<file path="config.mk">
export PLATFORM = ihp-sg13g2
export DESIGN_NAME = tap_route
export DESIGN_NICKNAME = d
export VERILOG_FILES = /design/src/rtl/tap_route.sv
export SDC_FILE = /design/constraint.sdc
export NUM_CORES = 1
export LEC_CHECK = 0
export BUFFER_PORTS_ARGS = -buffer_cell sg13g2_buf_2
export CAP_MARGIN = 20
export CORE_AREA = 24 24 87 90
export CTS_CLUSTER_SIZE = 6
export DETAILED_ROUTE_END_ITERATION = 10
export DIE_AREA = 0 0 111 114
export GPL_TIMING_DRIVEN = 0
export HOLD_SLACK_MARGIN = 0.12
export PLACE_DENSITY = 0.33
export RECOVER_POWER = 50
export SKIP_CTS_REPAIR_TIMING = 1
export SLEW_MARGIN = 30
export SYNTH_ARGS = -nofsm -noshare
export SYNTH_HDL_FRONTEND = slang
export SYNTH_SLANG_ARGS = --single-unit
</file>
<file path="constraint.sdc">
create_clock -name GCLK_Pad -period 0.9 [get_ports GCLK_Pad]
set_clock_uncertainty 0.2 [all_clocks]
set_input_delay 0.18 -clock GCLK_Pad [delete_from_list [all_inputs] [get_ports GCLK_Pad]]
set_output_delay 0.18 -clock GCLK_Pad [all_outputs]
set_load 0.02 [all_outputs]
</file>
<file path="src/rtl/tap_route.sv">
// IEEE 1149.1 TAP controller state machine with the state code driven straight from the register.
// Build option: define TAP_IEEE_ENCODING_EN for the IEEE-style hex state codes; default is sequential 0..15.
module tap_route (
  input  logic GCLK_Pad,
  input  logic TRST_Pad,
  input  logic TMS_Pad,
  output logic state_obs0_Pad,
  output logic state_obs1_Pad,
  output logic state_obs2_Pad,
  output logic state_obs3_Pad
);

  localparam int unsigned STATE_W = 4;

`ifdef TAP_IEEE_ENCODING_EN
  typedef enum logic [STATE_W-1:0] {
    S_TLR   = 4'hF,
    S_RTI   = 4'hC,
    S_SELDR = 4'h7,
    S_CAPDR = 4'h6,
    S_SHDR  = 4'h2,
    S_EX1DR = 4'h1,
    S_PAUDR = 4'h3,
    S_EX2DR = 4'h0,
    S_UPDDR = 4'h5,
    S_SELIR = 4'h4,
    S_CAPIR = 4'hE,
    S_SHIR  = 4'hA,
    S_EX1IR = 4'h9,
    S_PAUIR = 4'hB,
    S_EX2IR = 4'h8,
    S_UPDIR = 4'hD
  } tap_state_e;
`else
  typedef enum logic [STATE_W-1:0] {
    S_TLR   = 4'd0,
    S_RTI   = 4'd1,
    S_SELDR = 4'd2,
    S_CAPDR = 4'd3,
    S_SHDR  = 4'd4,
    S_EX1DR = 4'd5,
    S_PAUDR = 4'd6,
    S_EX2DR = 4'd7,
    S_UPDDR = 4'd8,
    S_SELIR = 4'd9,
    S_CAPIR = 4'd10,
    S_SHIR  = 4'd11,
    S_EX1IR = 4'd12,
    S_PAUIR = 4'd13,
    S_EX2IR = 4'd14,
    S_UPDIR = 4'd15
  } tap_state_e;
`endif

  tap_state_e r_state;

  // Every code is a real state, so the default arm only exists for completeness.
  always_ff @(posedge GCLK_Pad or negedge TRST_Pad) begin
    if (!TRST_Pad) begin
      r_state <= S_TLR;
    end else begin
      case (r_state)
        S_TLR:   r_state <= TMS_Pad ? S_TLR   : S_RTI;
        S_RTI:   r_state <= TMS_Pad ? S_SELDR : S_RTI;
        S_SELDR: r_state <= TMS_Pad ? S_SELIR : S_CAPDR;
        S_CAPDR: r_state <= TMS_Pad ? S_EX1DR : S_SHDR;
        S_SHDR:  r_state <= TMS_Pad ? S_EX1DR : S_SHDR;
        S_EX1DR: r_state <= TMS_Pad ? S_UPDDR : S_PAUDR;
        S_PAUDR: r_state <= TMS_Pad ? S_EX2DR : S_PAUDR;
        S_EX2DR: r_state <= TMS_Pad ? S_UPDDR : S_SHDR;
        S_UPDDR: r_state <= TMS_Pad ? S_SELDR : S_RTI;
        S_SELIR: r_state <= TMS_Pad ? S_TLR   : S_CAPIR;
        S_CAPIR: r_state <= TMS_Pad ? S_EX1IR : S_SHIR;
        S_SHIR:  r_state <= TMS_Pad ? S_EX1IR : S_SHIR;
        S_EX1IR: r_state <= TMS_Pad ? S_UPDIR : S_PAUIR;
        S_PAUIR: r_state <= TMS_Pad ? S_EX2IR : S_PAUIR;
        S_EX2IR: r_state <= TMS_Pad ? S_UPDIR : S_SHIR;
        S_UPDIR: r_state <= TMS_Pad ? S_SELDR : S_RTI;
        default: r_state <= S_TLR;
      endcase
    end
  end

  assign state_obs0_Pad = r_state[0];
  assign state_obs1_Pad = r_state[1];
  assign state_obs2_Pad = r_state[2];
  assign state_obs3_Pad = r_state[3];

endmodule

</file>
<file path="ihp-sg13g2_excerpts/config.mk">
# Some lines of ihp-sg13g2/config.mk
# A value set with ?= is a default, which the design's own settings replace.
export DONT_USE_CELLS += \
sg13g2_lgcp_1 \
sg13g2_sighold \
sg13g2_slgcp_1 \
sg13g2_dfrbp_2
export IO_PLACER_V ?= Metal2
export IO_PLACER_H ?= Metal3
export MIN_ROUTING_LAYER    ?= Metal2
export MAX_ROUTING_LAYER    ?= Metal5
</file>
<file path="ihp-sg13g2_excerpts/tech.lef">
# Some lines of ihp-sg13g2/lef/sg13g2_tech.lef
LAYER Metal2
  TYPE ROUTING ;
  DIRECTION VERTICAL ;
  PITCH 0.48 ;
  WIDTH 0.20 ;
END Metal2
LAYER Metal3
  TYPE ROUTING ;
  DIRECTION HORIZONTAL ;
  PITCH 0.42 ;
  WIDTH 0.20 ;
END Metal3
LAYER Metal4
  TYPE ROUTING ;
  DIRECTION VERTICAL ;
  PITCH 0.48 ;
  WIDTH 0.20 ;
END Metal4
LAYER Metal5
  TYPE ROUTING ;
  DIRECTION HORIZONTAL ;
  PITCH 0.42 ;
  WIDTH 0.20 ;
END Metal5
# Some lines of ihp-sg13g2/lef/sg13g2_stdcell.lef
SITE CoreSite
  CLASS CORE ;
  SIZE 0.48 BY 3.78 ;
END CoreSite
</file>
<file path="ihp-sg13g2_excerpts/setRC.tcl">
# Some lines of ihp-sg13g2/setRC.tcl
# kohm/um and pF/um, for estimates until the routed wires are extracted.
set_layer_rc -layer Metal2 -resistance 2.53519E-03 -capacitance 1.69121E-04
set_layer_rc -layer Metal3 -resistance 1.54329E-03 -capacitance 1.82832E-04
set_layer_rc -layer Metal4 -resistance 6.31424E-04 -capacitance 1.66454E-04
set_layer_rc -layer Metal5 -resistance 6.84051E-04 -capacitance 8.57431E-05
set_wire_rc -signal -resistance 2.07259E-03 -capacitance 1.73072E-04
set_wire_rc -clock -resistance 2.48603E-03 -capacitance 1.44812E-04
</file>
<file path="ihp-sg13g2_excerpts/cells.lib">
/* An excerpt, not the whole library; the values are those that the flow read. Cells: for some kinds
   of gate, the type with the most total area after synthesis (run 1). Some cells of the worst setup
   path after synthesis (run 1) are included. Some of that path's arcs have their delay table, with
   only the index points near the path's slews and loads. Of an arc's conditions, only those that
   set its delay on the path are kept. Everything else is left out. */
/* ihp-sg13g2/lib/sg13g2_stdcell_typ_1p20V_25C.lib */
library (sg13g2_stdcell_typ_1p20V_25C) {
  delay_model : table_lookup;
  capacitive_load_unit (1,pf);
  leakage_power_unit : "1pW";
  time_unit : "1ns";
  voltage_unit : "1V";
  input_threshold_pct_fall : 50;
  input_threshold_pct_rise : 50;
  nom_temperature : 25;
  nom_voltage : 1.2;
  output_threshold_pct_fall : 50;
  output_threshold_pct_rise : 50;
  slew_lower_threshold_pct_fall : 20;
  slew_lower_threshold_pct_rise : 20;
  slew_upper_threshold_pct_fall : 80;
  slew_upper_threshold_pct_rise : 80;
  operating_conditions (sg13g2_stdcell_typ_1p20V_25C) {
    process : 1;
    temperature : 25;
    voltage : 1.2;
  }
  lu_table_template (TIMING_DELAY_7x7ds1) {
    variable_1 : input_net_transition;
    variable_2 : total_output_net_capacitance;
  }
  cell (sg13g2_a221oi_1) {
    area : 14.5152;
    cell_leakage_power : 157.856;
    pin (Y) {
      direction : "output";
      function : "!((A1*A2)+(B1*B2)+C1)";
      timing () {
        related_pin : "A2";
        timing_sense : negative_unate;
        timing_type : combinational;
        when : "(A1 * B1 * !B2 * !C1)";
        cell_rise (TIMING_DELAY_7x7ds1) {
          index_1 ("0.0186, 0.0966");
          index_2 ("0.001, 0.0234, 0.039");
          values ( \
            "0.118621, 0.318279, 0.455509", \
            "0.148888, 0.349803, 0.48724" \
          );
        }
      }
    }
    pin (A1) {
      direction : "input";
      capacitance : 0.00296655;
    }
    pin (A2) {
      direction : "input";
      capacitance : 0.00300247;
    }
    pin (B1) {
      direction : "input";
      capacitance : 0.00292453;
    }
    pin (B2) {
      direction : "input";
      capacitance : 0.00302059;
    }
    pin (C1) {
      direction : "input";
      capacitance : 0.0028559;
    }
  }
  cell (sg13g2_buf_16) {
    area : 45.36;
    cell_leakage_power : 1385.39;
    pin (X) {
      direction : "output";
      function : "A";
      timing () {
        related_pin : "A";
        timing_sense : positive_unate;
        timing_type : combinational;
        cell_rise (TIMING_DELAY_7x7ds1) {
          index_1 ("0.174, 0.3294");
          index_2 ("0.001, 0.3744");
          values ( \
            "0.118026, 0.195208", \
            "0.153532, 0.234971" \
          );
        }
      }
    }
    pin (A) {
      direction : "input";
      capacitance : 0.0170499;
    }
  }
  cell (sg13g2_dfrbpq_1) {
    area : 48.9888;
    cell_leakage_power : 510.516;
    pin (Q) {
      direction : "output";
      function : "IQ";
      timing () {
        related_pin : "CLK";
        timing_sense : non_unate;
        timing_type : rising_edge;
        cell_rise (TIMING_DELAY_7x7ds1) {
          index_1 ("0.0186, 0.0966");
          index_2 ("0.0234, 0.039, 0.0648");
          values ( \
            "0.221556, 0.264872, 0.336742", \
            "0.259702, 0.303134, 0.374646" \
          );
        }
      }
    }
    pin (CLK) {
      direction : "input";
      capacitance : 0.00276968;
    }
    pin (D) {
      direction : "input";
      capacitance : 0.00141962;
    }
    pin (RESET_B) {
      direction : "input";
      capacitance : 0.00508666;
    }
    ff (IQ,IQN) {
      clear : "RESET_B'";
      clocked_on : "CLK";
      next_state : "D";
    }
  }
  cell (sg13g2_nor2b_1) {
    area : 9.072;
    pin (Y) {
      direction : "output";
      function : "!(A+!B_N)";
      timing () {
        related_pin : "A";
        timing_sense : negative_unate;
        timing_type : combinational;
        cell_fall (TIMING_DELAY_7x7ds1) {
          index_1 ("0.0186, 0.0966, 0.174");
          index_2 ("0.001, 0.0234");
          values ( \
            "0.0218649, 0.0737125", \
            "0.0430792, 0.119788", \
            "0.0544813, 0.15415" \
          );
        }
      }
    }
    pin (A) {
      direction : "input";
      capacitance : 0.00292348;
    }
    pin (B_N) {
      direction : "input";
      capacitance : 0.00226593;
    }
  }
}
</file>
-- Use of the excerpt's cells after synthesis (run 1)
- cells by type (cell ; number ; total area (µm²)):
    dfrbpq_1 ; 4 ; 196.0
    buf_16 ; 2 ; 90.7
    a221oi_1 ; 4 ; 58.1
    nor2b_1 ; 5 ; 45.4
    types not in the excerpt (14) ; 26 ; 252.2
    all cells ; 41 ; 642.3

-- Slew, load and delay along the worst setup path after synthesis (run 1)
OpenSTA, ideal clock, no wires.
- kind: register -> register
- clock arrival at the launching flip-flop: 0.0000 ns
- arcs (cell ; arc ; transitions ; slew at the input (ns) ; load (pF) ; arc delay (ns)):
    dfrbpq_1 ; CLK to Q ; rise to rise ; 0.0000 ; 0.0461 ; 0.2755
    buf_16 ; A to X ; rise to rise ; 0.1939 ; 0.0300 ; 0.1286
    nor2b_1 ; A to Y ; rise to fall ; 0.0299 ; 0.0059 ; 0.0371
    a221oi_1 ; A2 to Y ; fall to rise ; 0.0357 ; 0.0033 ; 0.1458
    o21ai_1 ; B1 to Y ; rise to fall ; 0.1115 ; 0.0014 ; 0.0557
- arrival time: 0.6426 ns
- required time: 0.5721 ns
- path slack: -0.0706 ns

==> results of run 1 <==
worst max path at each step:
stage	start	endpoint	slack (ns)	cells after the start
final	r_state[2]$_DFF_PN0_	r_state[1]$_DFF_PN0_	-0.07	5
after global routing	r_state[2]$_DFF_PN0_	r_state[1]$_DFF_PN0_	-0.09	5
after CTS	r_state[2]$_DFF_PN0_	r_state[1]$_DFF_PN0_	-0.19	5
after detailed placement	TMS_Pad	r_state[1]$_DFF_PN0_	-0.23	6
after global placement	TMS_Pad	r_state[0]$_DFF_PN0_	-0.09	4
after floorplan	r_state[2]$_DFF_PN0_	r_state[1]$_DFF_PN0_	-0.006	4
where the power goes:
part	switching (W)	internal, W
Sequential	0.0000575	0.000379
Clock	0.0000389	0.0000648
Combinational	0.000376	0.000589
kinds of logic (layout without fill, tap and decap cells):
| logic type | after synthesis | in the layout |
|---|---|---|
| compound gates | 13 | 13 |
| buf+inv | 7 | 26 |
| simple gates | 16 | 16 |
| xor+xnor | 1 | 1 |
| flops | 4 | 4 |
metrics by stage:
| stage | hold slack (ns) | worst slack (ns) |
|---|---|---|
| 2_1_floorplan | 0.07701 | -0.005531 |
| 3_3_place_gp | 0.1849 | -0.08955 |
| 3_5_place_dp | 0.1857 | -0.2315 |
| 4_1_cts | 0.04742 | -0.1873 |
| 5_1_grt | 0.1598 | -0.09482 |
| 6_report | 0.1476 | -0.07115 |
cells in the final DEF (no fill, tap or decap), drive strengths merged:
| cell | Yosys | layout |
|---|---|---|
| a221oi | 4 | 4 |
| nand2 | 2 | 2 |
| nor2b | 6 | 6 |
| nand3b | 1 | 1 |
| o21ai | 6 | 6 |
| a22oi | 1 | 1 |
| nand2b | 2 | 2 |
| and3 | 1 | 1 |
| a21o | 1 | 1 |
| dfrbpq | 4 | 4 |
| xor2 | 1 | 1 |
| dlygate4sd3 | 0 | 1 |
| inv | 4 | 4 |
| nor2 | 1 | 1 |
| buf | 3 | 21 |
| a21oi | 1 | 1 |
| nand3 | 3 | 3 |
area by class of cell:
type | instances | area [um2]
Timing Repair Buffer | 16 | 237.7
Multi-Input combinational cell | 30 | 313.9
Clock buffer | 3 | 27.22
Fill cell | 271 | 2889
Inverter | 4 | 21.77
Buffer | 3 | 114.3
Sequential cell | 4 | 199.6
worst reg2reg max path, delay by kind of cell (launching register included):
kind | cells | stage delay (ns)
AOI/OAI and AO/OA | 2 | 0.22
DFF | 1 | 0.21
buffers and inverters | 2 | 0.16
and+or+nand+nor | 1 | 0.08
synth_stat cells, drive strengths merged:
library cell,n
nor2b,6
o21ai,6
a221oi,4
dfrbpq,4
inv,4
buf,3
nand3,3
nand2,2
nand2b,2
a21o,1
a21oi,1
a22oi,1
and3,1
nand3b,1
nor2,1
xor2,1
metal layers:
layer | global-route usage | routed length (um) | vias to the layer above
Metal5 | 0 | 0 | -
Metal2 | 0.03934 | 696 | 152
Metal1 | - | - | 189
Metal3 | 0.02245 | 585 | 2
Metal4 | 0 | 3 | 0
==> flow_summary.html, run 1 <==
<table>
<tr><th>Metric</th><th>Value</th></tr>
<tr><th colspan="2">Run status</th></tr>
<tr><td>Run status</td><td>finished, violations left</td></tr>
<tr><td>Violations in the final reports</td><td>negative setup slack</td></tr>
<tr><th colspan="2">Critical path</th></tr>
<tr><td>CP Cell Sequence</td><td>buf_16 -&gt; buf_16 -&gt; nand2b_1 -&gt; a221oi_1 -&gt; o21ai_1</td></tr>
<tr><td>Critical Path Most Common Cell</td><td>sg13g2_buf_16</td></tr>
<tr><td>FF-to-FF path depth</td><td>5</td></tr>
<tr><td>Peak per-stage delay on the critical path</td><td>around 0.21 ns</td></tr>
<tr><td>Count of buffering cells on the critical path with inverters included</td><td>2</td></tr>
<tr><td>R2r startpoint</td><td>r_state[2]$_DFF_PN0_</td></tr>
<tr><td>Slack of the worst reg-to-reg path</td><td>-0.07 ns</td></tr>
<tr><td>Worst EP required</td><td>0.71 ns</td></tr>
<tr><td>Family with the most delay on the worst path</td><td>compound AO/OA/AOI/OAI gates</td></tr>
<tr><td>Kind of end point of the critical path</td><td>register</td></tr>
<tr><td>Cell with the biggest individual delay on the critical path</td><td>sg13g2_dfrbpq_2</td></tr>
<tr><td>Classification of the worst setup path</td><td>register to register</td></tr>
<tr><td>Maximum fanout along the worst path</td><td>8</td></tr>
<tr><td>Reg2Reg Capture Point</td><td>r_state[1]$_DFF_PN0_</td></tr>
<tr><td>Startpoint class of the critical path</td><td>register</td></tr>
<tr><td>Critical Path AT</td><td>~0.8 ns</td></tr>
<tr><th colspan="2">Clock network</th></tr>
<tr><td>Clock input transition at the sequential cells of the worst setup and hold paths</td><td>about 0.030 ns</td></tr>
<tr><td>Number of clock buffers inserted by TritonCTS</td><td>3</td></tr>
<tr><td>H-tree depth reported by CTS</td><td>1</td></tr>
<tr><td>Worst-case clock buffer depth</td><td>2</td></tr>
<tr><td>CTS root buffer</td><td>sg13g2_buf_2</td></tr>
<tr><td>Clock sink total</td><td>4</td></tr>
<tr><td>Clock latency at the later pin of the worst-skew pair</td><td>between 0.1 and 0.15 ns</td></tr>
<tr><td>Clock tree from TritonCTS</td><td>built</td></tr>
<tr><th colspan="2">STA</th></tr>
<tr><td>Post-route setup slack</td><td>-0.07115 ns</td></tr>
<tr><td>Total Neg Setup Slack</td><td>-0.1383 ns</td></tr>
<tr><td>Minimum clock period</td><td>0.9711 ns</td></tr>
<tr><td>Max-slew headroom at the worst pin</td><td>0.9463</td></tr>
<tr><td>Period utilisation layout</td><td>1.079</td></tr>
<tr><td>Max-fanout violation count</td><td>0</td></tr>
<tr><td>Max frequency</td><td>about 1000 MHz</td></tr>
<tr><td>Final-report setup violation count</td><td>4</td></tr>
<tr><td>Worst slew pin tran</td><td>0.1347 ns</td></tr>
<tr><td>Count of endpoints failing hold in the final timing report</td><td>0</td></tr>
<tr><td>Unrepaired setup endpoints after global routing</td><td>yes</td></tr>
<tr><td>Pins over their slew limit</td><td>0</td></tr>
<tr><th colspan="2">Floorplan</th></tr>
<tr><td>Core area</td><td>roughly 3800 um2</td></tr>
<tr><td>Vert. Die Dim</td><td>114 um</td></tr>
<tr><td>Die Area</td><td>12650 um2</td></tr>
<tr><td>Total number of tap cells</td><td>0</td></tr>
<tr><td>Number of I/O pins</td><td>7</td></tr>
<tr><td>Row count</td><td>16</td></tr>
<tr><td>Starting utilization of the core area</td><td>0.1689</td></tr>
<tr><td>Horizontal die dimension</td><td>approximately 110 um</td></tr>
<tr><th colspan="2">Detailed routing</th></tr>
<tr><td>DR vias/cell</td><td>between 5 and 6</td></tr>
<tr><td>Count of nets left with antenna violations after detail routing</td><td>0</td></tr>
<tr><td>Via total after detailed routing</td><td>about 340</td></tr>
<tr><td>Starting DRT DRC Count</td><td>40</td></tr>
<tr><td>Router iterations before antenna repair</td><td>4</td></tr>
<tr><td>DRC violation count after routing</td><td>0</td></tr>
<tr><td>DR WL/cell</td><td>21.42 um</td></tr>
<tr><td>Total detailed-routing wirelength</td><td>1285 um</td></tr>
<tr><th colspan="2">Cells and area</th></tr>
<tr><td>Post-route cell area</td><td>roughly 910 um2</td></tr>
<tr><td>Ant diodes</td><td>0</td></tr>
<tr><td>Final cell count without fillers</td><td>60</td></tr>
<tr><td>Post-synthesis to final-layout area growth</td><td>42.37%</td></tr>
<tr><td>Biggest register</td><td>r_state</td></tr>
<tr><td>Net count reported at finish</td><td>65</td></tr>
<tr><td>Utilization after layout</td><td>0.2405</td></tr>
<tr><td>Number of flip-flops under the largest register name</td><td>4</td></tr>
<tr><td>Top flop regs</td><td>r_state: 4 flops</td></tr>
<tr><td>Fraction of layout instances using a drive strength above 1</td><td>0.3500</td></tr>
<tr><th colspan="2">Run</th></tr>
<tr><td>Max-Cap Viols</td><td>0</td></tr>
<tr><th colspan="2">Pwr</th></tr>
<tr><td>Total design power</td><td>approximately 0.0015 W</td></tr>
<tr><td>VDD IR max</td><td>5.602 mV</td></tr>
<tr><td>Power Density</td><td>1646 nW/um2</td></tr>
<tr><td>Leak</td><td>around 190 nW</td></tr>
<tr><th colspan="2">Place</th></tr>
<tr><td>Post-detailed-placement half-perimeter wirelength</td><td>1021 um</td></tr>
<tr><td>Placed standard-cell area</td><td>736.6 um2</td></tr>
<tr><td>Total of buffers placed on input and output ports</td><td>6</td></tr>
<tr><td>Routability congestion estimate from global placement</td><td>slightly below 0.5</td></tr>
<tr><td>Placed cell count</td><td>52</td></tr>
<tr><th colspan="2">Yosys</th></tr>
<tr><td>Netlist cell types</td><td>18</td></tr>
<tr><td>Simple logic cell fraction of the synthesized area</td><td>0.2345</td></tr>
<tr><td>Number of nets in the synthesized netlist</td><td>44</td></tr>
<tr><td>Yosys top cell area share</td><td>0.3051</td></tr>
<tr><td>Leading post-synthesis cells by cell area</td><td>sg13g2_dfrbpq_1 31%, sg13g2_buf_16 14%, sg13g2_a221oi_1 9.0%</td></tr>
<tr><td>Post-synthesis share of cell area spent on xor and xnor gates</td><td>0.02260</td></tr>
<tr><td>Mapped Cells</td><td>around 40</td></tr>
<tr><td>Largest family of logic cells by synthesized area</td><td>simple AND/OR/NAND/NOR gates</td></tr>
<tr><td>Synthesized-area fraction occupied by ao, oa, aoi and oai cells</td><td>0.2259</td></tr>
<tr><td>Mean post-synth cell area</td><td>about 16 um2</td></tr>
<tr><td>Yosys warnings</td><td>1</td></tr>
<tr><td>Cell taking the most area after synthesis</td><td>sg13g2_dfrbpq_1</td></tr>
<tr><td>Synthesized flop and latch total</td><td>4</td></tr>
<tr><td>Cell area after synthesis</td><td>642.3 um2</td></tr>
<tr><td>Fraction of synthesized area in multiplexers</td><td>0</td></tr>
<tr><td>Sequential share of the synthesized area</td><td>0.3051</td></tr>
<tr><th colspan="2">Global route</th></tr>
<tr><td>Pin count of the biggest net entering global routing</td><td>9</td></tr>
<tr><td>Antenna violations before repair</td><td>0</td></tr>
<tr><td>Total global routing track utilization</td><td>0.01487</td></tr>
<tr><td>Global-route wire length before repair</td><td>roughly 2000 um</td></tr>
<tr><td>Vias in the first global route</td><td>around 330</td></tr>
<tr><td>Total grt overflow</td><td>0</td></tr>
<tr><th colspan="2">Worst hold path</th></tr>
<tr><td>Min-Delay Endpoint</td><td>r_state[3]$_DFF_PN0_</td></tr>
<tr><td>Worst min-delay path class</td><td>primary input to register</td></tr>
<tr><td>Min-delay src</td><td>TMS_Pad</td></tr>
<tr><td>Cells on Worst Hold Path</td><td>4</td></tr>
</table>
(Power assumes the default switching activity.)
==> run 2: changes to the inputs <==
--- a/config.mk
+++ b/config.mk
@@ -7,10 +7,11 @@
 export LEC_CHECK = 0
 export BUFFER_PORTS_ARGS = -buffer_cell sg13g2_buf_2
 export CAP_MARGIN = 20
-export CORE_AREA = 24 24 87 90
+export CORE_AREA = 20 20 83 86
+export CTS_CLUSTER_DIAMETER = 40
 export CTS_CLUSTER_SIZE = 6
 export DETAILED_ROUTE_END_ITERATION = 10
-export DIE_AREA = 0 0 111 114
+export DIE_AREA = 0 0 103 106
 export GPL_TIMING_DRIVEN = 0
 export HOLD_SLACK_MARGIN = 0.12
 export PLACE_DENSITY = 0.33
==> run 2 against run 1 <==
The run still ends with negative setup slack unresolved; sequential power grew 3%; die area shrank 14%; first-iteration DRC count shrank 63%; utilization grew 1.8 points; non-clock buffer count grew 5; highest routed layer unchanged.
==> flow_summary.html, run 2 (synthesis results as in run 1) <==
<table>
<tr><th>Metric</th><th>Value</th></tr>
<tr><th colspan="2">STA</th></tr>
<tr><td>Total Neg Setup Slack</td><td>-0.3564 ns (-0.2181 ns)</td></tr>
<tr><td>Period utilisation layout</td><td>1.112 (+0.03321)</td></tr>
<tr><td>Max-slew headroom at the worst pin</td><td>0.9431 (-0.003156)</td></tr>
<tr><td>Max frequency</td><td>999.0 MHz (-3.0%)</td></tr>
<tr><td>Pins over their slew limit</td><td>0 (unchanged)</td></tr>
<tr><td>Count of endpoints failing hold in the final timing report</td><td>0 (unchanged)</td></tr>
<tr><td>Worst slack on hold paths</td><td>0.1658 ns (+0.01816 ns)</td></tr>
<tr><td>Unrepaired setup endpoints after global routing</td><td>yes</td></tr>
<tr><td>Final-report setup violation count</td><td>7 (+3)</td></tr>
<tr><td>Worst slew pin tran</td><td>0.1426 ns (+0.007913 ns)</td></tr>
<tr><td>Max-fanout violation count</td><td>0 (unchanged)</td></tr>
<tr><td>Post-route setup slack</td><td>-0.1010 ns (-0.02989 ns)</td></tr>
<tr><td>Minimum clock period</td><td>1.001 ns (+0.02989 ns)</td></tr>
<tr><th colspan="2">Critical path</th></tr>
<tr><td>Reg2Reg Capture Point</td><td>r_state[2]$_DFF_PN0_</td></tr>
<tr><td>Peak per-stage delay on the critical path</td><td>0.20 ns (about the same)</td></tr>
<tr><td>CP Cell Sequence</td><td>buf_16 -&gt; buf_16 -&gt; buf_1 -&gt; nand3_1 -&gt; o21ai_1 -&gt; a221oi_1</td></tr>
<tr><td>Family with the most delay on the worst path</td><td>buffers and inverters</td></tr>
<tr><td>Count of buffering cells on the critical path with inverters included</td><td>3 (+1)</td></tr>
<tr><td>Classification of the worst setup path</td><td>register to register</td></tr>
<tr><td>Worst EP required</td><td>0.69 ns (-0.02 ns)</td></tr>
<tr><td>FF-to-FF path depth</td><td>6 (+1)</td></tr>
<tr><td>Cell with the biggest individual delay on the critical path</td><td>sg13g2_dfrbpq_2</td></tr>
<tr><td>Startpoint class of the critical path</td><td>register</td></tr>
<tr><td>Critical Path AT</td><td>0.79 ns (about the same)</td></tr>
<tr><td>Kind of end point of the critical path</td><td>register</td></tr>
<tr><td>R2r startpoint</td><td>r_state[2]$_DFF_PN0_</td></tr>
<tr><td>Critical Path Most Common Cell</td><td>sg13g2_buf_16</td></tr>
<tr><td>Maximum fanout along the worst path</td><td>6 (-2)</td></tr>
<tr><td>Slack of the worst reg-to-reg path</td><td>-0.10 ns (-0.03 ns)</td></tr>
<tr><th colspan="2">Clock network</th></tr>
<tr><td>Clock sink total</td><td>4 (unchanged)</td></tr>
<tr><td>Clock latency at the later pin of the worst-skew pair</td><td>0.14 ns (about the same)</td></tr>
<tr><td>Clock tree from TritonCTS</td><td>built</td></tr>
<tr><td>CTS root buffer</td><td>sg13g2_buf_2</td></tr>
<tr><td>H-tree depth reported by CTS</td><td>1 (unchanged)</td></tr>
<tr><td>Number of clock buffers inserted by TritonCTS</td><td>3 (unchanged)</td></tr>
<tr><td>Worst-case clock buffer depth</td><td>2 (unchanged)</td></tr>
<tr><td>Clock input transition at the sequential cells of the worst setup and hold paths</td><td>0.03 ns (about the same)</td></tr>
<tr><th colspan="2">Detailed routing</th></tr>
<tr><td>Starting DRT DRC Count</td><td>15 (-63%)</td></tr>
<tr><td>Via total after detailed routing</td><td>343 (unchanged)</td></tr>
<tr><td>DRC violation count after routing</td><td>0 (unchanged)</td></tr>
<tr><td>Router iterations before antenna repair</td><td>2 (-2)</td></tr>
<tr><td>DR vias/cell</td><td>5.277 (-7.7%)</td></tr>
<tr><td>Count of nets left with antenna violations after detail routing</td><td>0 (unchanged)</td></tr>
<tr><td>Total detailed-routing wirelength</td><td>1520 um (+18%)</td></tr>
<tr><td>DR WL/cell</td><td>23.38 um (+9.2%)</td></tr>
<tr><th colspan="2">Cells and area</th></tr>
<tr><td>Leading cell types in the layout, fill and taps excluded</td><td>10 x sg13g2_buf_1, 8 x sg13g2_buf_2, 6 x sg13g2_o21ai_1</td></tr>
<tr><td>Post-synthesis to final-layout area growth</td><td>51.69%</td></tr>
<tr><td>Commonest non-fill, non-tap cell in the layout</td><td>sg13g2_buf_1</td></tr>
<tr><td>Top flop regs</td><td>r_state: 4 flops</td></tr>
<tr><td>Post-route cell area</td><td>974.3 um2 (+6.5%)</td></tr>
<tr><td>Number of flip-flops under the largest register name</td><td>4 (unchanged)</td></tr>
<tr><td>Ant diodes</td><td>0 (unchanged)</td></tr>
<tr><td>Fraction of layout instances using a drive strength above 1</td><td>0.3231 (-0.02692)</td></tr>
<tr><td>Net count reported at finish</td><td>70 (+7.7%)</td></tr>
<tr><td>Biggest register</td><td>r_state</td></tr>
<tr><th colspan="2">Floorplan</th></tr>
<tr><td>Number of I/O pins</td><td>7 (unchanged)</td></tr>
<tr><td>Row count</td><td>16 (unchanged)</td></tr>
<tr><td>Vert. Die Dim</td><td>106 um (-7.0%)</td></tr>
<tr><td>Die Area</td><td>10920 um2 (-14%)</td></tr>
<tr><td>Starting utilization of the core area</td><td>0.1702 (+0.001299)</td></tr>
<tr><td>Horizontal die dimension</td><td>103 um (-7.2%)</td></tr>
<tr><td>Core area</td><td>3774 um2 (-0.76%)</td></tr>
<tr><td>Total number of tap cells</td><td>0 (unchanged)</td></tr>
<tr><th colspan="2">Worst hold path</th></tr>
<tr><td>Min-Delay Endpoint</td><td>r_state[1]$_DFF_PN0_</td></tr>
<tr><td>Worst min-delay path class</td><td>register to register</td></tr>
<tr><td>Cells on Worst Hold Path</td><td>2 (-2)</td></tr>
<tr><td>Min-delay src</td><td>r_state[1]$_DFF_PN0_</td></tr>
<tr><th colspan="2">Run status</th></tr>
<tr><td>Run status</td><td>finished, violations left</td></tr>
<tr><td>Violations in the final reports</td><td>negative setup slack</td></tr>
<tr><th colspan="2">Global route</th></tr>
<tr><td>Total global routing track utilization</td><td>0.01927 (+0.004393)</td></tr>
<tr><td>Vias in the first global route</td><td>369 (+11%)</td></tr>
<tr><td>Pin count of the biggest net entering global routing</td><td>9 (unchanged)</td></tr>
<tr><td>Total grt overflow</td><td>0 (unchanged)</td></tr>
<tr><td>Global-route wire length before repair</td><td>2210 um (+8.5%)</td></tr>
<tr><td>Antenna violations before repair</td><td>0 (unchanged)</td></tr>
<tr><th colspan="2">Place</th></tr>
<tr><td>Routability congestion estimate from global placement</td><td>0.4824 (-1.8%)</td></tr>
<tr><td>Setup slack after placement</td><td>-0.2678 ns (-0.03634 ns)</td></tr>
<tr><td>Total of buffers placed on input and output ports</td><td>6 (unchanged)</td></tr>
<tr><td>Placed standard-cell area</td><td>736.6 um2 (unchanged)</td></tr>
<tr><td>Post-detailed-placement half-perimeter wirelength</td><td>1055 um (+3.3%)</td></tr>
<tr><th colspan="2">Pwr</th></tr>
<tr><td>Leak</td><td>180.0 nW (-4.3%)</td></tr>
<tr><td>Power Density</td><td>1666 nW/um2 (+1.2%)</td></tr>
<tr><td>VDD IR max</td><td>8.192 mV (+46%)</td></tr>
<tr><th colspan="2">Run</th></tr>
<tr><td>Max-Cap Viols</td><td>0 (unchanged)</td></tr>
</table>
-- run 2: cell count changes in the layout (fill, tap and decap cells not counted) --
cell / delta
sg13g2_buf_8: +2
sg13g2_buf_4: -1
sg13g2_buf_2: -2
sg13g2_buf_1: +6
sg13g2_dfrbpq_2: +1
sg13g2_dfrbpq_1: -1
-- run 2: final cells by class --
cell class	instances	area [um2]
plain buffers	3	114.3
fillers	281	2800
clock buffers	3	27.22
inverters	4	21.77
repair buffers	21	295.7
flip-flops and latches	4	201.4
multi-input cells	30	313.9
-- run 2: where the power goes --
| group | internal [W] | switching (W) | total (W) |
|---|---|---|---|
| registers | 0.000382 | 0.0000682 | 0.000451 |
| clock network | 0.0000649 | 0.0000433 | 0.000108 |
| logic | 0.000660 | 0.000404 | 0.00106 |
| total | 0.00111 | 0.000515 | 0.00162 |
-- run 2: worst register-to-register path, stage delays in order, from the launching register on --
cell	delay [ns]
sg13g2_dfrbpq_2	0.20
sg13g2_buf_16	0.08
sg13g2_buf_16	0.07
sg13g2_buf_1	0.08
sg13g2_nand3_1	0.04
sg13g2_o21ai_1	0.05
sg13g2_a221oi_1	0.13
-- run 2: routing by layer --
| metal | up-vias | wire [um] | track usage | share of wire |
|---|---|---|---|---|
| Metal3 | 2 | 591 | 0.02765 | 0.39 |
| Metal1 | 200 | - | - | - |
| Metal5 | - | 0 | 0 | 0 |
| Metal4 | 0 | 10 | 0 | 0.0066 |
| Metal2 | 141 | 918 | 0.05333 | 0.60 |
-- run 2: worst max-delay path by stage --
stage                         start  cells past startpoint                    to
2_1_floorplan  r_state[2]$_DFF_PN0_                      4  r_state[1]$_DFF_PN0_
4_1_cts        r_state[2]$_DFF_PN0_                      5  r_state[1]$_DFF_PN0_
3_3_place_gp   r_state[3]$_DFF_PN0_                      3  r_state[1]$_DFF_PN0_
6_report       r_state[2]$_DFF_PN0_                      6  r_state[2]$_DFF_PN0_
5_1_grt        r_state[2]$_DFF_PN0_                      5  r_state[1]$_DFF_PN0_
3_5_place_dp                TMS_Pad                      6  r_state[1]$_DFF_PN0_
-- run 2: metrics by stage --
step	cells	power [W]	util
2_1_floorplan	41	0.0009349	-
6_report	65	0.001623	0.2582
4_1_cts	55	0.001253	0.2024
3_5_place_dp	52	0.001143	0.1952
3_3_place_gp	47	0.001122	0.1856
5_1_grt	65	0.001726	0.2582
